**config.mk**
```make
export PLATFORM = asap7
export DESIGN_NAME = game_sequencer_flat
export DESIGN_NICKNAME = d
export VERILOG_FILES = /design/src/rtl/game_seq_if.sv /design/src/rtl/game_sequencer.sv /design/src/flat_wrapper.sv
export SDC_FILE = /design/constraint.sdc
export NUM_CORES = 1
export LEC_CHECK = 0
export BUFFER_PORTS_ARGS = -buffer_cell BUFx3_ASAP7_75t_R
export CORE_UTILIZATION = 35
export CORNER = TC
export CTS_CLUSTER_DIAMETER = 15
export DETAILED_ROUTE_END_ITERATION = 10
export PLACE_DENSITY = 0.6
export SLEW_MARGIN = 20
export SYNTH_ARGS = -nofsm -noshare
export SYNTH_HDL_FRONTEND = slang
export SYNTH_SLANG_ARGS = --single-unit
```
**constraint.sdc**
```tcl
# times in ps, capacitances in fF
create_clock -name clk -period 360 [get_ports clk]
set_clock_uncertainty 15 [all_clocks]
set_input_delay 36 -clock clk [delete_from_list [all_inputs] [get_ports clk]]
set_output_delay 36 -clock clk [all_outputs]
set_load 1 [all_outputs]
```
**src/rtl/game_seq_if.sv**
```systemverilog
// game_seq_if: control bundle between the game-flow sequencer and the
// sprite/position datapath plus renderer.
//   master : datapath side - drives frame tick, buttons and game status flags,
//            consumes state, level and the action strobes.
//   slave  : sequencer side - the mirror image.
interface game_seq_if;
    logic       frame_tick;
    logic       btn_fire;
    logic       btn_pause;
    logic       bullet_active;
    logic       all_dead;
    logic       alien_hit_player;
    logic       player_at_top;
    logic [2:0] state;
    logic       load_level;
    logic       alien_step;
    logic       alien_down;
    logic       alien_dir;
    logic       fire_grant;
    logic       player_ascend;
    logic [2:0] level;
    logic       game_over;

    modport master (
        output frame_tick, btn_fire, btn_pause, bullet_active, all_dead,
               alien_hit_player, player_at_top,
        input  state, load_level, alien_step, alien_down, alien_dir,
               fire_grant, player_ascend, level, game_over
    );

    modport slave (
        input  frame_tick, btn_fire, btn_pause, bullet_active, all_dead,
               alien_hit_player, player_at_top,
        output state, load_level, alien_step, alien_down, alien_dir,
               fire_grant, player_ascend, level, game_over
    );
endinterface

```
**src/rtl/game_sequencer.sv**
```systemverilog
// game_sequencer: game flow controller for the space-invaders design.
// Sequences attract, level start, play, pause, level-clear ascent and game
// over; schedules formation moves from the frame tick and grants fire
// requests against the single bullet. Holds no positions itself.
// Ports:
//   clk  - system clock
//   rst  - synchronous active-high reset
//   bus  - game_seq_if.slave: frame tick, buttons, status flags in;
//          state, level, game_over levels and action strobes out.
// Every output is a register; strobes appear the cycle after their cause.
module game_sequencer #(
    parameter int INIT_PERIOD   = 6,
    parameter int MIN_PERIOD    = 1,
    parameter int STEPS_PER_ROW = 144,
    parameter int MAX_LEVEL     = 7,
    parameter int OVER_HOLD     = 60
) (
    input  logic        clk,
    input  logic        rst,
    game_seq_if.slave   bus
);
    typedef enum logic [2:0] {
        S_IDLE       = 3'd0,
        S_LEVEL_INIT = 3'd1,
        S_PLAY       = 3'd2,
        S_PAUSE      = 3'd3,
        S_WIN_ASCEND = 3'd4,
        S_GAMEOVER   = 3'd5
    } state_t;

    localparam logic [7:0] STEP_LAST = 8'(STEPS_PER_ROW - 1);
    localparam logic [7:0] HOLD_MAX  = 8'(OVER_HOLD);
    localparam logic [2:0] LVL_MAX   = 3'(MAX_LEVEL);
    localparam logic [3:0] PER_INIT  = 4'(INIT_PERIOD);
    localparam logic [3:0] PER_MIN   = 4'(MIN_PERIOD);

    state_t     state_q, state_d;
    logic [2:0] level_q, level_d;
    logic       dir_q, dir_d;
    logic [3:0] frame_q, frame_d;
    logic [7:0] step_q, step_d;
    logic [7:0] hold_q, hold_d;
    logic       fire_prev_q, pause_prev_q;
    logic       load_q, load_d;
    logic       astep_q, astep_d;
    logic       adown_q, adown_d;
    logic       grant_q, grant_d;
    logic       asc_q, asc_d;
    logic       go_q;

    logic       fire_edge, pause_edge;
    logic [3:0] per_shift, period, period_last;

    assign fire_edge  = bus.btn_fire  & ~fire_prev_q;
    assign pause_edge = bus.btn_pause & ~pause_prev_q;

    // Step period halves per level; deep levels shift to zero, so clamp.
    assign per_shift   = PER_INIT >> level_q;
    assign period      = (per_shift < PER_MIN) ? PER_MIN : per_shift;
    assign period_last = period - 4'd1;

    always_ff @(posedge clk) begin
        if (rst) begin
            state_q      <= S_IDLE;
            level_q      <= '0;
            dir_q        <= 1'b1;
            frame_q      <= '0;
            step_q       <= '0;
            hold_q       <= '0;
            fire_prev_q  <= 1'b0;
            pause_prev_q <= 1'b0;
            load_q       <= 1'b0;
            astep_q      <= 1'b0;
            adown_q      <= 1'b0;
            grant_q      <= 1'b0;
            asc_q        <= 1'b0;
            go_q         <= 1'b0;
        end else begin
            state_q      <= state_d;
            level_q      <= level_d;
            dir_q        <= dir_d;
            frame_q      <= frame_d;
            step_q       <= step_d;
            hold_q       <= hold_d;
            fire_prev_q  <= bus.btn_fire;
            pause_prev_q <= bus.btn_pause;
            load_q       <= load_d;
            astep_q      <= astep_d;
            adown_q      <= adown_d;
            grant_q      <= grant_d;
            asc_q        <= asc_d;
            // Registered from next state so it stays aligned with bus.state.
            go_q         <= (state_d == S_GAMEOVER);
        end
    end

    // Strobes depend only on the current state, so an action decoded in the
    // same cycle as a state change still fires.
    always_comb begin
        state_d = state_q;
        level_d = level_q;
        dir_d   = dir_q;
        frame_d = frame_q;
        step_d  = step_q;
        hold_d  = hold_q;
        load_d  = 1'b0;
        astep_d = 1'b0;
        adown_d = 1'b0;
        grant_d = 1'b0;
        asc_d   = 1'b0;
        case (state_q)
            S_IDLE: begin
                if (fire_edge) begin
                    state_d = S_LEVEL_INIT;
                    level_d = '0;
                end
            end
            S_LEVEL_INIT: begin
                load_d  = 1'b1;
                frame_d = '0;
                step_d  = '0;
                dir_d   = 1'b1;
                state_d = S_PLAY;
            end
            S_PLAY: begin
                if (bus.frame_tick) begin
                    if (frame_q == period_last) begin
                        frame_d = '0;
                        if (step_q < STEP_LAST) begin
                            astep_d = 1'b1;
                            step_d  = step_q + 8'd1;
                        end else begin
                            adown_d = 1'b1;
                            dir_d   = ~dir_q;
                            step_d  = '0;
                        end
                    end else begin
                        frame_d = frame_q + 4'd1;
                    end
                end
                // A press while the bullet flies is simply lost.
                if (fire_edge && !bus.bullet_active) grant_d = 1'b1;
                if (bus.alien_hit_player)  state_d = S_GAMEOVER;
                else if (bus.all_dead)     state_d = S_WIN_ASCEND;
                else if (pause_edge)       state_d = S_PAUSE;
            end
            S_PAUSE: begin
                if (pause_edge) state_d = S_PLAY;
            end
            S_WIN_ASCEND: begin
                if (bus.frame_tick) asc_d = 1'b1;
                if (bus.player_at_top) begin
                    level_d = (level_q == LVL_MAX) ? level_q : level_q + 3'd1;
                    state_d = S_LEVEL_INIT;
                end
            end
            S_GAMEOVER: begin
                if (bus.frame_tick && hold_q != HOLD_MAX) hold_d = hold_q + 8'd1;
                // Restart only once the hold has fully elapsed (old value).
                if (fire_edge && hold_q == HOLD_MAX) begin
                    state_d = S_LEVEL_INIT;
                    level_d = '0;
                    hold_d  = '0;
                end
            end
            default: state_d = S_IDLE;
        endcase
    end

    assign bus.state         = state_q;
    assign bus.level         = level_q;
    assign bus.alien_dir     = dir_q;
    assign bus.load_level    = load_q;
    assign bus.alien_step    = astep_q;
    assign bus.alien_down    = adown_q;
    assign bus.fire_grant    = grant_q;
    assign bus.player_ascend = asc_q;
    assign bus.game_over     = go_q;
endmodule

```
**src/flat_wrapper.sv**
```systemverilog
// flat-port wrapper written by rule: the top's interface ports become plain ports
module game_sequencer_flat 
#(
    parameter int INIT_PERIOD   = 6,
    parameter int MIN_PERIOD    = 1,
    parameter int STEPS_PER_ROW = 144,
    parameter int MAX_LEVEL     = 7,
    parameter int OVER_HOLD     = 60
)
  (clk, rst, bus_frame_tick, bus_btn_fire, bus_btn_pause, bus_bullet_active, bus_all_dead, bus_alien_hit_player, bus_player_at_top, bus_state, bus_load_level, bus_alien_step, bus_alien_down, bus_alien_dir, bus_fire_grant, bus_player_ascend, bus_level, bus_game_over);
  game_seq_if bus_i ();
  input  logic clk;
  input  logic rst;
  input wire logic [$bits(bus_i.frame_tick)-1:0] bus_frame_tick;
  input wire logic [$bits(bus_i.btn_fire)-1:0] bus_btn_fire;
  input wire logic [$bits(bus_i.btn_pause)-1:0] bus_btn_pause;
  input wire logic [$bits(bus_i.bullet_active)-1:0] bus_bullet_active;
  input wire logic [$bits(bus_i.all_dead)-1:0] bus_all_dead;
  input wire logic [$bits(bus_i.alien_hit_player)-1:0] bus_alien_hit_player;
  input wire logic [$bits(bus_i.player_at_top)-1:0] bus_player_at_top;
  output wire logic [$bits(bus_i.state)-1:0] bus_state;
  output wire logic [$bits(bus_i.load_level)-1:0] bus_load_level;
  output wire logic [$bits(bus_i.alien_step)-1:0] bus_alien_step;
  output wire logic [$bits(bus_i.alien_down)-1:0] bus_alien_down;
  output wire logic [$bits(bus_i.alien_dir)-1:0] bus_alien_dir;
  output wire logic [$bits(bus_i.fire_grant)-1:0] bus_fire_grant;
  output wire logic [$bits(bus_i.player_ascend)-1:0] bus_player_ascend;
  output wire logic [$bits(bus_i.level)-1:0] bus_level;
  output wire logic [$bits(bus_i.game_over)-1:0] bus_game_over;
  assign bus_i.frame_tick = bus_frame_tick;
  assign bus_i.btn_fire = bus_btn_fire;
  assign bus_i.btn_pause = bus_btn_pause;
  assign bus_i.bullet_active = bus_bullet_active;
  assign bus_i.all_dead = bus_all_dead;
  assign bus_i.alien_hit_player = bus_alien_hit_player;
  assign bus_i.player_at_top = bus_player_at_top;
  assign bus_state = bus_i.state;
  assign bus_load_level = bus_i.load_level;
  assign bus_alien_step = bus_i.alien_step;
  assign bus_alien_down = bus_i.alien_down;
  assign bus_alien_dir = bus_i.alien_dir;
  assign bus_fire_grant = bus_i.fire_grant;
  assign bus_player_ascend = bus_i.player_ascend;
  assign bus_level = bus_i.level;
  assign bus_game_over = bus_i.game_over;
  game_sequencer #(.INIT_PERIOD(INIT_PERIOD), .MIN_PERIOD(MIN_PERIOD), .STEPS_PER_ROW(STEPS_PER_ROW), .MAX_LEVEL(MAX_LEVEL), .OVER_HOLD(OVER_HOLD)) u_core (.clk(clk), .rst(rst), .bus(bus_i));
endmodule
```
**asap7_excerpts/config.mk**
```make
# Excerpt of asap7/config.mk
# A value set with ?= is a default, which the design's own settings replace.
export DONT_USE_CELLS          = *x1p*_ASAP7* *xp*_ASAP7*
export DONT_USE_CELLS          += SDF* ICG*
export IO_PLACER_H             ?= M4
export IO_PLACER_V             ?= M5
export PLACE_DENSITY ?= 0.60
export MIN_ROUTING_LAYER       ?= M2
export MIN_CLK_ROUTING_LAYER   ?= M4
export MAX_ROUTING_LAYER       ?= M7
```
**asap7_excerpts/tech.lef**
```lef
# Excerpt of asap7/lef/asap7_tech_1x_201209.lef
LAYER M1
  TYPE ROUTING ;
  DIRECTION VERTICAL ;
  PITCH 0.036 ;
  WIDTH 0.018 ;
END M1
LAYER M2
  TYPE ROUTING ;
  DIRECTION HORIZONTAL ;
  WIDTH 0.018 ;
  PITCH 0.045 0.036 ;
END M2
LAYER M3
  TYPE ROUTING ;
  DIRECTION VERTICAL ;
  PITCH 0.036 ;
  WIDTH 0.018 ;
END M3
LAYER M4
  TYPE ROUTING ;
  DIRECTION HORIZONTAL ;
  PITCH 0.048 ;
  WIDTH 0.024 ;
END M4
LAYER M5
  TYPE ROUTING ;
  DIRECTION VERTICAL ;
  PITCH 0.048 ;
  WIDTH 0.024 ;
END M5
LAYER M6
  TYPE ROUTING ;
  DIRECTION HORIZONTAL ;
  PITCH 0.064 ;
  WIDTH 0.032 ;
END M6
LAYER M7
  TYPE ROUTING ;
  DIRECTION VERTICAL ;
  PITCH 0.064 ;
  WIDTH 0.032 ;
  TYPE ROUTING ;
  DIRECTION VERTICAL ;
END M7
# Excerpt of asap7/lef/asap7sc7p5t_28_R_1x_220121a.lef
SITE asap7sc7p5t
  CLASS CORE ;
  SIZE 0.054 BY 0.270 ;
END asap7sc7p5t
```
**asap7_excerpts/setRC.tcl**
```tcl
# Excerpt of asap7/setRC.tcl
# kohm/um and fF/um, for estimates until the routed wires are extracted.
set_layer_rc -layer M2 -resistance 4.62311E-02 -capacitance 1.84542E-01
set_layer_rc -layer M3 -resistance 3.63251E-02 -capacitance 1.53955E-01
set_layer_rc -layer M4 -resistance 2.03083E-02 -capacitance 1.89434E-01
set_layer_rc -layer M5 -resistance 1.93005E-02 -capacitance 1.71593E-01
set_layer_rc -layer M6 -resistance 1.18619E-02 -capacitance 1.76146E-01
set_layer_rc -layer M7 -resistance 1.25311E-02 -capacitance 1.47030E-01
set_wire_rc -signal -resistance 3.23151E-02 -capacitance 1.73323E-01
set_wire_rc -clock -resistance 5.13971E-02 -capacitance 1.44549E-01
```
**asap7_excerpts/cells.lib**
```liberty
/* Parts of the Liberty data used for synthesis and timing (excerpt, values as in the source). It
   holds, for a selection of cell families, the type with the most total area after synthesis of the
   first run. It also covers part of the worst setup path after synthesis of the first run. Some of
   that path's arcs have their delay table, with only the index points near the path's slews and
   loads. Where several tables fit an arc's edges, the slowest sets its delay; tables that set no
   delay on this path are left out. All files have the units and conditions of the first. Other
   cells, attributes and tables are omitted. */
/* asap7/lib/NLDM/asap7sc7p5t_AO_RVT_TT_nldm_211120.lib.gz */
library (asap7sc7p5t_AO_RVT_TT_nldm_211120) {
  delay_model : table_lookup;
  capacitive_load_unit (1,ff);
  leakage_power_unit : "1pW";
  time_unit : "1ps";
  voltage_unit : "1V";
  nom_temperature : 25;
  nom_voltage : 0.7;
  operating_conditions (PVT_0P7V_25C) {
    process : 1;
    temperature : 25;
    voltage : 0.7;
  }
  cell (AO21x1_ASAP7_75t_R) {
    area : 0.08748;
    leakage_power () {
      value : 121.333;
    }
    pin (Y) {
      direction : output;
      function : "(A1 * A2) + (B)";
    }
    pin (A1) {
      direction : input;
      capacitance : 0.556025;
      rise_capacitance : 0.556025;
      fall_capacitance : 0.547479;
    }
    pin (A2) {
      direction : input;
      capacitance : 0.57002;
      rise_capacitance : 0.57002;
      fall_capacitance : 0.56961;
    }
    pin (B) {
      direction : input;
      capacitance : 0.570737;
      rise_capacitance : 0.56451;
      fall_capacitance : 0.570737;
    }
  }
}
/* asap7/lib/NLDM/asap7sc7p5t_INVBUF_RVT_TT_nldm_220122.lib.gz */
library (asap7sc7p5t_INVBUF_RVT_TT_nldm_211120) {
  lu_table_template (delay_template_7x7_x1) {
    variable_1 : input_net_transition;
    variable_2 : total_output_net_capacitance;
  }
  cell (BUFx12f_ASAP7_75t_R) {
    area : 0.26244;
    pin (Y) {
      direction : output;
      function : "A";
      timing () {
        related_pin : "A";
        timing_sense : positive_unate;
        timing_type : combinational;
        cell_fall (delay_template_7x7_x1) {
          index_1 ("20, 40");
          index_2 ("5.76, 11.52");
          values ( \
            "21.6225, 23.9807", \
            "27.5888, 30.0249" \
          );
        }
      }
    }
    pin (A) {
      direction : input;
      capacitance : 2.34288;
      rise_capacitance : 2.34288;
      fall_capacitance : 2.34141;
    }
  }
}
/* asap7/lib/NLDM/asap7sc7p5t_OA_RVT_TT_nldm_211120.lib.gz */
library (asap7sc7p5t_OA_RVT_TT_nldm_211120) {
  cell (OAI21x1_ASAP7_75t_R) {
    area : 0.11664;
    leakage_power () {
      value : 140.085;
    }
    pin (Y) {
      direction : output;
      function : "(!A1 * !A2) + (!B)";
    }
    pin (A1) {
      direction : input;
      capacitance : 1.1124;
      rise_capacitance : 1.1124;
      fall_capacitance : 1.09705;
    }
    pin (A2) {
      direction : input;
      capacitance : 0.952497;
      rise_capacitance : 0.952497;
      fall_capacitance : 0.952422;
    }
    pin (B) {
      direction : input;
      capacitance : 1.25069;
      rise_capacitance : 1.24855;
      fall_capacitance : 1.25069;
    }
  }
}
/* asap7/lib/NLDM/asap7sc7p5t_SEQ_RVT_TT_nldm_220123.lib */
library (asap7sc7p5t_SEQ_RVT_TT_nldm_220123) {
  lu_table_template (delay_template_7x7) {
    variable_1 : input_net_transition;
    variable_2 : total_output_net_capacitance;
  }
  cell (DFFHQNx1_ASAP7_75t_R) {
    area : 0.2916;
    leakage_power () {
      value : 229.737;
    }
    pin (QN) {
      direction : output;
      function : "IQN";
      timing () {
        related_pin : "CLK";
        timing_sense : non_unate;
        timing_type : rising_edge;
        cell_fall (delay_template_7x7) {
          index_1 ("5, 10");
          index_2 ("1.44, 2.88, 5.76");
          values ( \
            "50.6291, 58.9449, 71.3712", \
            "52.3665, 60.6831, 73.1098" \
          );
        }
      }
    }
    pin (CLK) {
      direction : input;
      capacitance : 0.474736;
      rise_capacitance : 0.474467;
      fall_capacitance : 0.474736;
    }
    pin (D) {
      direction : input;
      capacitance : 0.558822;
      rise_capacitance : 0.558822;
      fall_capacitance : 0.555706;
    }
    ff (IQN,IQNN) {
      clocked_on : "CLK";
      next_state : "!D";
    }
  }
}
/* asap7/lib/NLDM/asap7sc7p5t_SIMPLE_RVT_TT_nldm_211120.lib.gz */
library (asap7sc7p5t_SIMPLE_RVT_TT_nldm_211120) {
  lu_table_template (delay_template_7x7_x1) {
    variable_1 : input_net_transition;
    variable_2 : total_output_net_capacitance;
  }
  cell (AND2x2_ASAP7_75t_R) {
    area : 0.08748;
    leakage_power () {
      value : 149.786;
    }
    pin (Y) {
      direction : output;
      function : "(A * B)";
      timing () {
        related_pin : "B";
        timing_sense : positive_unate;
        timing_type : combinational;
        cell_rise (delay_template_7x7_x1) {
          index_1 ("5, 10");
          index_2 ("1.44, 2.88");
          values ( \
            "19.3874, 22.9997", \
            "21.042, 24.6474" \
          );
        }
      }
    }
    pin (A) {
      direction : input;
      capacitance : 0.483326;
      rise_capacitance : 0.483326;
      fall_capacitance : 0.470103;
    }
    pin (B) {
      direction : input;
      capacitance : 0.526322;
      rise_capacitance : 0.526025;
      fall_capacitance : 0.526322;
    }
  }
  cell (OR3x1_ASAP7_75t_R) {
    area : 0.08748;
    pin (Y) {
      direction : output;
      function : "(A) + (B) + (C)";
      timing () {
        related_pin : "B";
        timing_sense : positive_unate;
        timing_type : combinational;
        cell_fall (delay_template_7x7_x1) {
          index_1 ("10, 20");
          index_2 ("2.88, 5.76, 11.52");
          values ( \
            "38.094, 48.3869, 67.5059", \
            "40.4876, 50.7821, 69.9154" \
          );
        }
      }
    }
    pin (A) {
      direction : input;
      capacitance : 0.591509;
      rise_capacitance : 0.591509;
      fall_capacitance : 0.589412;
    }
    pin (B) {
      direction : input;
      capacitance : 0.553062;
      rise_capacitance : 0.541743;
      fall_capacitance : 0.553062;
    }
    pin (C) {
      direction : input;
      capacitance : 0.553348;
      rise_capacitance : 0.540973;
      fall_capacitance : 0.553348;
    }
  }
  cell (XOR2x2_ASAP7_75t_R) {
    area : 0.16038;
    pin (Y) {
      direction : output;
      function : "(A * !B) + (!A * B)";
      timing () {
        related_pin : "B";
        timing_sense : negative_unate;
        timing_type : combinational;
        when : "A";
        cell_rise (delay_template_7x7_x1) {
          index_1 ("5, 10, 20, 40");
          index_2 ("1.44, 2.88");
          values ( \
            "32.5345, 36.3248", \
            "34.2749, 38.0655", \
            "37.7394, 41.5295", \
            "43.6157, 47.4716" \
          );
        }
      }
    }
    pin (A) {
      direction : input;
      capacitance : 0.920837;
      rise_capacitance : 0.839147;
      fall_capacitance : 0.920837;
    }
    pin (B) {
      direction : input;
      capacitance : 0.972031;
      rise_capacitance : 0.972031;
      fall_capacitance : 0.964337;
    }
  }
}
```
The excerpt's cells in the synthesized netlist of the first run
{ "synth_cell_usage": {"columns": ["cell", "n", "area_um2"], "rows": [
  ["DFFHQNx1", 35, 10.206],
  ["AND2x2", 17, 1.487],
  ["OAI21x1", 11, 1.283],
  ["AO21x1", 13, 1.137],
  ["OR3x1", 12, 1.050],
  ["BUFx12f", 1, 0.262],
  ["XOR2x2", 1, 0.160],
  ["other types (34)", 120, 11.679],
  ["all cells", 210, 27.265]
]} }

Slew, load and delay along the worst setup path after synthesis of the first run
OpenSTA, ideal clock, no wires.
{ "synth_launch": {"path_kind": "flip-flop to flip-flop", "launch_clk_at_ps": 0.0} }
{ "synth_path_arcs": {"columns": ["cell", "arc", "edges", "in_slew_ps", "fanout", "load_fF", "cell_delay_ps"], "rows": [
  ["DFFHQNx1", "CLK->QN", "rise->fall", 0.0, 1, 2.34, 54.1],
  ["BUFx12f", "A->Y", "fall->fall", 31.2, 9, 9.62, 26.6],
  ["OR3x1", "B->Y", "fall->fall", 11.7, 4, 3.07, 39.2],
  ["OR5x2", "E->Y", "fall->fall", 27.9, 5, 4.09, 68.6],
  ["OR3x1", "C->Y", "fall->fall", 30.0, 2, 1.51, 36.9],
  ["XOR2x2", "B->Y", "fall->rise", 17.7, 1, 0.53, 34.5],
  ["AND2x2", "B->Y", "rise->rise", 8.9, 1, 0.56, 18.5]
]} }
{ "synth_capture": {"arrival_ps": 278.4, "required_ps": 327.7, "path_slack_ps": 49.4} }

==> out/metrics.csv, run 1 <==
stage,metric,value,unit
outcome,run_status,finished clean,
timing,final-hold-violation-count,0,
final_layout,count_of_placed_standard_cells_in_the_final_layout_fillers_left_out,310,
synth,yosysTopAreaCellShare,0.3743,
synth,syn-mean-instance-area,0.1298,um^2
setup_path,worst_r2r_endpoint,u_core.step_q[6],
final_layout,post_route_cells_drive_above_1_share,0.3821,
synth,post_synthesis_cell_area,27.27,um^2
die,pin_count,22,
power,power.total,219.3,uW
timing,worst_slew_pin_slew,106.6,ps
detailed_routing,vias,1892,
setup_path,critPathMaxFanout,8,
setup_path,slowest_delay,95,ps
clock_tree,tritoncts.num_buffers,5,
detailed_routing,drt.antenna.violating_nets,0,
synth,synth_cell_types,41,
synth,ys_warn_count,1,
setup_path,worst_path_dominant_cell_family,compound AO/OA/AOI/OAI gates,
synth,synth-seq-cells,35,
setup_path,worst-setup-path-type,reg2reg,
final_layout,n_antenna_cell,0,
setup_path,timing.reg2reg.worst_path_depth,6,
timing,final_setup_fails,0,
die,die_h,10.83,um
setup_path,crit_required,394,ps
die,floorplan.die.width,10.83,um
placement,number_of_instances_in_the_placed_design,292,
detailed_routing,vias_per_inst,6.103,
placement,finalWeightedCongestion,0.5152,
setup_path,worst_setup_path_endpoint,u_core.step_q[6],
detailed_routing,detail_route.wirelength,472,um
setup_path,timing.critical_path.depth,6,
die,die_area,117.2,um^2
clock_tree,clock_tree.buffer_depth,2,
setup_path,r2r_slack,31,ps
final_layout,filler_cell_count,402,
detailed_routing,detail_route.wirelength.m2,213,um
setup_path,worstSetupEndpointType,register,
power,vdd_drop_max,1619,uV
setup_path,timing.critical_path.cells,INVx8 > OR4x1 > AO221x2 > AO21x1 > OA21x2 > OA211x2,
detailed_routing,drc_errors,0,
hold_path,worst_hold_path_stage_count,3,
die,floorplan.initialDensity,0.3607,
power,power.density_cell_area,6900,mW/mm^2
hold_path,timing.hold.worst.class,in2reg,
final_layout,area.growth.synth_to_final,16.58,%
synth,post_synthesis_instance_total,210,
setup_path,critical_path.n_buffers_inverters,1,
timing,final_critical_period,328.8,ps
clock_tree,tritoncts,done,
grt,grt_first_pass_wirelength,789,um
job,cap_violations,0,
grt,via_count_of_the_first_global_routing_pass,1756,
grt,grt_usage,0.05272,
timing,final_min_period_over_clock_period,0.9132,
timing,fin_tns_setup,0,ps
power,power_leakage,0.03028,uW
setup_path,startpoint,u_core.bus.level[0],
clock_tree,cts.root.buffer_cell,BUFx2_ASAP7_75t_R,
timing,achievable-frequency,3.042,GHz
setup_path,critical_path_arrival,363,ps
timing,timing.final.max_slew_violations,0,
clock_tree,post_cts_resize_count,0,
clock_tree,worst_skew_pair.late_latency,53,ps
detailed_routing,routed.top_layer,M5,
placement,place.port_buffers,21,
timing,grt_setup_unrepaired,false,
grt,global_route.overflow_total,0,
detailed_routing,drtIter0Drc,78,
setup_path,regToRegStartpoint,u_core.bus.level[0],
detailed_routing,route.m4.wl,44,um
clock_tree,clkSlewWorstSetupHoldPaths,35,ps
setup_path,critical_path_top_delay_cell,DFFHQNx1_ASAP7_75t_R,
die,core.rowCount,32,
detailed_routing,drt-wirelength-per-cell,1.523,um
synth,synthTopCellsByArea,"DFFHQNx1_ASAP7_75t_R 37%, AND2x2_ASAP7_75t_R 5.5%, OAI21x1_ASAP7_75t_R 4.7%",
die,floorplan.core_area,75.58,um^2
detailed_routing,detail_route.first_pass.iterations,3,
synth,netlist.top_cell.by_area,DFFHQNx1_ASAP7_75t_R,
clock_tree,tritoncts_num_sinks,35,
clock_tree,number_of_levels_in_the_clock_h_tree,2,
final_layout,final_nets,254,
synth,synthesis.nets,219,
synth,synth_sequential_area_ratio,0.3743,
timing,timing.slew.headroom,0.6668,
grt,grt_start_max_net_pins,16,
setup_path,worstSetupStartpointType,register,
placement,detailedPlacementHpwl,346.4,um
detailed_routing,m3WireLength,206,um
## cell usage in the layout (no fill, tap or decap), drive strengths merged, types with 2 or more instances in the layout
master  Yosys  layout
OR3        12      12
NAND2      11      11
AND5        2       2
AND4        3       3
AND3       13      13
OR2         4       4
AOI211      3       3
AND2       17      17
BUF         8      44
AOI21       6       6
AO21       14      14
OR4         9       9
OA211       4       4
INV        28      28
AO221       2       2
OA21        9       9
DFFHQN     35      35
OAI21      11      11
AO32        2       2
NOR2        8       8
XNOR2       2       2
OR5         3       3
## flip-flops by register name, indices dropped and copies added, names as in the netlist, 3 cells and up
name              count
u_core.bus.state      3
u_core.step_q         8
u_core.hold_q         8
u_core.frame_q        4
u_core.bus.level      3
## stage by stage
stage          hold WS (ps)  area [um^2]  setup slack (ps)  utilization
2_1_floorplan         23.57        27.26             49.40            -
3_3_place_gp          42.68        30.38             42.86       0.4020
3_5_place_dp          42.91        30.38             39.45       0.4020
4_1_cts               1.830        31.71             32.68       0.4196
5_1_grt              0.6057        31.78             23.04       0.4205
6_report              4.554        31.78             31.24       0.4205
## per-layer routing
metal / GRT usage / up-vias
M2: 0.1329 / 1005
M5: 0.01509 / 0
M1: - / 796
M7: 0 / -
M3: 0.09022 / 79
M6: 0 / 0
M4: 0.02091 / 12
## cell usage after synthesis (all sizes together)
library cell,n
DFFHQN,35
INV,28
AND2,17
AO21,14
AND3,13
OR3,12
NAND2,11
OAI21,11
OA21,9
OR4,9
BUF,8
NOR2,8
AOI21,6
OA211,4
OR2,4
AND4,3
AOI211,3
OR5,3
AND5,2
AO221,2
AO32,2
XNOR2,2
NAND3,1
NOR3,1
OAI22,1
XOR2,1
## how the worst min path moves through the flow
| stage | endpoint | startpoint | slack, ps |
|---|---|---|---|
| floorplan | u_core.bus.player_ascend | bus_frame_tick | 24 |
| global placement | u_core.bus.player_ascend | bus_frame_tick | 43 |
| detailed placement | u_core.bus.player_ascend | bus_frame_tick | 43 |
| CTS | u_core.pause_prev_q | bus_btn_pause | 2 |
| global route | u_core.fire_prev_q | bus_btn_fire | 0.6 |
| finish | u_core.fire_prev_q | bus_btn_fire | 5 |
## worst register-to-register path: cells and delay by family, from the launching register on
family / cells / stage delay (ps)
AO/OA/AOI/OAI: 4 / 162
flip-flops: 1 / 95
AND/OR/NAND/NOR: 1 / 38
buffers and inverters: 1 / 17
## logic make-up (layout without fill, tap and decap cells)
family          Yosys count  in the layout  synth area share
simple gates             84             84            0.3021
compound gates           52             52            0.2144
buf+inv                  36             72           0.09091
flops                    35             35            0.3743
xor+xnor                  3              3           0.01818
## report_power, final
group          switching (uW)  internal (uW)  total, uW
combinational            18.4           15.6       34.0
sequential               2.93            117        120
clock                    38.2           26.9       65.1
total                    59.5            160        219
## repair_timing
item                                   CTS  global route
endpoints found under the hold margin    9             1
setup buffers                            0             0
hold buffers                             9             1
## cell type report
class / instances / area, um^2 / area share
Tap cell: 64 / 1.866 / 0.05872
Sequential cell: 35 / 10.21 / 0.3211
Multi-Input combinational cell: 139 / 14.58 / 0.4587
Inverter: 28 / 1.458 / 0.04587
Clock buffer: 8 / 0.6707 / 0.02110
Timing Repair Buffer: 36 / 3.003 / 0.09450
(Power assumes the default switching activity.)
==> run 2: changes to the inputs <==
REMOVE_ABC_BUFFERS = 1   (was default)
==> out/metrics.csv, run 2 (same netlist as run 1, synthesis figures left out) <==
stage,metric,value,unit
clock_tree,tritoncts.num_buffers,5,
clock_tree,post-cts-setup-buffers,0,
detailed_routing,detail_route.wirelength.m2,213,um
setup_path,critPathMaxFanout,7,
die,floorplan.initialDensity,0.3607,
clock_tree,postCtsHoldBufs,10,
final_layout,largest_registers,"u_core.hold_q x8, u_core.step_q x8, u_core.frame_q x4",
timing,timing.slew.headroom,0.6714,
clock_tree,cts.root.buffer_cell,BUFx2_ASAP7_75t_R,
detailed_routing,route.m4.wl,30,um
final_layout,post_route_cells_drive_above_1_share,0.3821,
clock_tree,tritoncts_num_sinks,35,
hold_path,timing.hold.worst.class,in2reg,
clock_tree,number_of_levels_in_the_clock_h_tree,2,
clock_tree,clkSlewWorstSetupHoldPaths,35,ps
die,die_h,10.83,um
power,power_leakage,0.03046,uW
outcome,run_status,finished clean,
final_layout,n_antenna_cell,0,
grt,grt_usage,0.05104,
die,pin_count,22,
detailed_routing,drtIter0Drc,41,
final_layout,final_nets,254,
setup_path,worstSetupStartpointType,register,
grt,global_route.overflow_total,0,
timing,final-hold-violation-count,0,
detailed_routing,detail_route.wirelength,466,um
placement,number_of_instances_in_the_placed_design,292,
placement,finalWeightedCongestion,0.5518,
timing,fin_tns_setup,0,ps
die,floorplan.die.width,10.83,um
timing,achievable-frequency,3.036,GHz
timing,timing.final.max_slew_violations,0,
clock_tree,worst_skew_pair.late_latency,53,ps
die,floorplan.core_area,75.58,um^2
timing,worst_slew_pin_slew,105.1,ps
job,cap_violations,0,
setup_path,worst-setup-path-type,reg2reg,
detailed_routing,drc_errors,0,
final_layout,filler_cell_count,400,
detailed_routing,drt.antenna.violating_nets,0,
detailed_routing,drt-wirelength-per-cell,1.503,um
detailed_routing,m3WireLength,209,um
timing,final_critical_period,329.4,ps
setup_path,worstSetupEndpointType,register,
placement,dpl_worst_slack,29.69,ps
clock_tree,post_cts_resize_count,0,
detailed_routing,vias,1885,
timing,grt_setup_unrepaired,false,
grt,via_count_of_the_first_global_routing_pass,1729,
clock_tree,tritoncts,done,
setup_path,crit_required,390,ps
die,die_area,117.2,um^2
power,power.density_cell_area,7067,mW/mm^2
timing,final_min_period_over_clock_period,0.9151,
timing,post-route-worst-setup-slack,30.58,ps
final_layout,count_of_placed_standard_cells_in_the_final_layout_fillers_left_out,310,
detailed_routing,detail_route.first_pass.iterations,2,
power,vdd_drop_max,1795,uV
final_layout,final_cell_mix,"35 x DFFHQNx1_ASAP7_75t_R, 26 x BUFx3_ASAP7_75t_R, 24 x INVx1_ASAP7_75t_R",
grt,grt_start_max_net_pins,16,
setup_path,critical_path_arrival,360,ps
placement,place.port_buffers,21,
final_layout,layout_commonest_cell,DFFHQNx1_ASAP7_75t_R,
die,core.rowCount,32,
final_layout,area.growth.synth_to_final,16.90,%
clock_tree,clock_tree.buffer_depth,2,
timing,final_setup_fails,0,
detailed_routing,vias_per_inst,6.081,
placement,detailedPlacementHpwl,350.9,um
grt,grt_first_pass_wirelength,759,um
==> run 2: power breakdown <==
part	switching, uW	total [uW]	leakage (uW)	internal, uW
logic	17.8	33.4	0.0219	15.6
clock network	39.3	71.2	0.000861	31.9
registers	3.41	121	0.00768	117
==> run 2: routing by layer <==
layer,track usage,share of wire,vias to the layer above
M1,-,-,795
M2,0.1221,0.46,1010
M3,0.09294,0.45,68
M4,0.01736,0.064,12
M5,0.01767,0.028,0
M6,0,0,0
M7,0,0,-
==> run 2: stage by stage <==
stage,power (uW),hold WS (ps),cell area (um^2),util
finish,225.2,4.685,31.87,0.4217
global route,232.3,0.9851,31.87,0.4217
floorplan,147.7,15.71,26.24,-
CTS,226.9,2.499,31.87,0.4217
global placement,157.5,42.91,30.38,0.4020
detailed placement,157.6,42.36,30.38,0.4020
==> run 2: layout make-up <==
class,count,area [um^2],share of cell area
clock buffer,7,0.6853,0.02150
clock inverter,1,0.07290,0.002287
inverter,28,1.458,0.04575
multi-input combinational,139,14.58,0.4575
sequential,35,10.21,0.3202
tap,64,1.866,0.05855
timing repair buffer,36,3.003,0.09424
==> run 2: worst max-delay path, stage by stage (launching register included) <==
cell and delay [ps]:
DFFHQNx1_ASAP7_75t_R 90, OR3x1_ASAP7_75t_R 54, OR5x2_ASAP7_75t_R 71, OR3x1_ASAP7_75t_R 38, XOR2x2_ASAP7_75t_R 35, AND2x2_ASAP7_75t_R 19
==> run 2: path summary, 6_finish.rpt <==
path	slack, ps	cells after the start	from	to
max	31	5	u_core.bus.state[0]	u_core.hold_q[7]
min	5	3	bus_btn_fire	u_core.fire_prev_q
max reg2reg	31	5	u_core.bus.state[0]	u_core.hold_q[7]
min reg2reg	44	1	u_core.hold_q[5]	u_core.hold_q[5]
==> run 3: changes to the inputs <==
clock period = 380 ps   (was 360 ps; I/O delays follow)
==> out/metrics.csv, run 3 (same netlist as run 1, synthesis figures left out) <==
stage,metric,value,unit
outcome,run_status,finished clean,
power,vdd_drop_max,1483,uV
timing,grt_setup_unrepaired,false,
setup_path,crit_required,410,ps
detailed_routing,vias_per_inst,6.058,
detailed_routing,detail_route.wirelength,463,um
timing,final_min_period_over_clock_period,0.8623,
setup_path,worstSetupStartpointType,register,
timing,final_setup_fails,0,
timing,timing.final.max_slew_violations,0,
placement,dpl-instance-area,30.21,um^2
final_layout,final_nets,252,
grt,grt_util_m3,0.09403,
hold_path,timing.hold.worst.class,in2reg,
die,die_area,117.2,um^2
detailed_routing,drtIter0Drc,44,
timing,worst_slew_pin_slew,104.1,ps
grt,grt_start_max_net_pins,16,
die,floorplan.die.width,10.83,um
final_layout,post_route_cells_drive_above_1_share,0.3770,
detailed_routing,drc_errors,0,
placement,place.port_buffers,21,
setup_path,critical_path_arrival,358,ps
die,pin_count,22,
die,die_h,10.83,um
clock_tree,post-cts-setup-buffers,0,
clock_tree,number_of_levels_in_the_clock_h_tree,2,
die,core.rowCount,32,
grt,via_count_of_the_first_global_routing_pass,1775,
detailed_routing,detail_route.first_pass.iterations,3,
timing,final_critical_period,327.7,ps
clock_tree,cts.root.buffer_cell,BUFx2_ASAP7_75t_R,
clock_tree,clkSlewWorstSetupHoldPaths,34,ps
detailed_routing,drt-wirelength-per-cell,1.503,um
detailed_routing,drt.antenna.violating_nets,0,
timing,fin_tns_setup,0,ps
final_layout,area.growth.synth_to_final,17.43,%
clock_tree,clock_tree.buffer_depth,2,
clock_tree,postCtsHoldBufs,10,
power,power_leakage,0.03068,uW
power,power.density_cell_area,7374,mW/mm^2
timing,timing.slew.headroom,0.6746,
clock_tree,worst_skew_pair.late_latency,53,ps
timing,final-hold-violation-count,0,
final_layout,finalCoreUtilization,0.4236,
setup_path,critPathMaxFanout,6,
final_layout,filler_cell_count,382,
final_layout,final_cell_mix,"35 x DFFHQNx1_ASAP7_75t_R, 24 x INVx1_ASAP7_75t_R, 24 x BUFx3_ASAP7_75t_R",
die,floorplan.initialDensity,0.3607,
grt,grt_usage,0.05184,
setup_path,worstSetupEndpointType,register,
detailed_routing,vias,1866,
placement,detailedPlacementHpwl,344.6,um
clock_tree,tritoncts.num_buffers,5,
grt,grt-busiest-layer,M2,
grt,grt_first_pass_wirelength,768,um
clock_tree,tritoncts_num_sinks,35,
die,floorplan.core_area,75.58,um^2
setup_path,worst-setup-path-type,reg2reg,
job,cap_violations,0,
grt,global_route.usage.m2,0.1229,
clock_tree,tritoncts,done,
final_layout,largest_registers,"u_core.hold_q x8, u_core.step_q x8, u_core.frame_q x4",
timing,achievable-frequency,3.052,GHz
final_layout,final_standard_cell_area_without_fillers,32.02,um^2
grt,global_route.overflow_total,0,
grt,m4_layer_usage_reported_by_global_route,0.01984,
final_layout,layout_commonest_cell,DFFHQNx1_ASAP7_75t_R,
final_layout,n_antenna_cell,0,
clock_tree,post_cts_resize_count,0,
placement,finalWeightedCongestion,0.5593,
==> run 3: cell count changes in the layout (fill, tap and decap cells not counted), sizes merged <==
cell / previous run / this run
BUF: 43 / 42
INV: 29 / 28
==> run 3: cell type report <==
class / count / area, um^2 / share of cell area
sequential: 35 / 10.21 / 0.3188
timing repair buffer: 34 / 2.829 / 0.08834
inverter: 28 / 1.458 / 0.04554
clock buffer: 8 / 1.079 / 0.03370
multi-input combinational: 139 / 14.58 / 0.4554
tap: 64 / 1.866 / 0.05829
==> run 3: path summary, 6_finish.rpt <==
kind	start	end	slack [ps]	depth (start not counted)
setup / recovery	u_core.bus.state[0]	u_core.hold_q[7]	52	5
hold / removal	bus_btn_fire	u_core.fire_prev_q	6	3
setup reg to reg	u_core.bus.state[0]	u_core.hold_q[7]	52	5
hold reg to reg	u_core.hold_q[5]	u_core.hold_q[5]	45	1
==> run 3: worst max-delay path, cell delays in order (launching register included) <==
cell and delay, ps:
DFFHQNx1_ASAP7_75t_R 88, OR3x1_ASAP7_75t_R 54, OR5x2_ASAP7_75t_R 71, OR3x1_ASAP7_75t_R 38
XOR2x2_ASAP7_75t_R 35, AND2x2_ASAP7_75t_R 19
==> run 3: metal layers <==
| metal | part of all wire | wire length [um] |
|---|---|---|
| M2 | 0.46 | 211 |
| M3 | 0.44 | 205 |
| M4 | 0.069 | 32 |
| M5 | 0.030 | 14 |
| M6 | 0 | 0 |
| M7 | 0 | 0 |
==> run 3: power by group <==
| group | internal (uW) | leakage [uW] | total, uW | switching (uW) |
|---|---|---|---|---|
| Clock | 52.9 | 0.00143 | 90.7 | 37.8 |
| Combinational | 14.3 | 0.0216 | 31.2 | 16.9 |
| Sequential | 111 | 0.00768 | 114 | 3.19 |
| Total | 178 | 0.0307 | 236 | 57.8 |
==> run 3: per-stage QoR <==
stage / instances / hold WS, ps / power, uW / setup WS (ps)
after floorplan: 202 / 17.71 / 139.9 / 41.41
after global placement: 290 / 44.25 / 148.6 / 55.16
after detailed placement: 290 / 44.45 / 148.6 / 51.99
after CTS: 308 / 4.685 / 237.6 / 53.35
after global routing: 308 / 2.790 / 242.3 / 41.17
final: 308 / 5.816 / 236.1 / 52.32
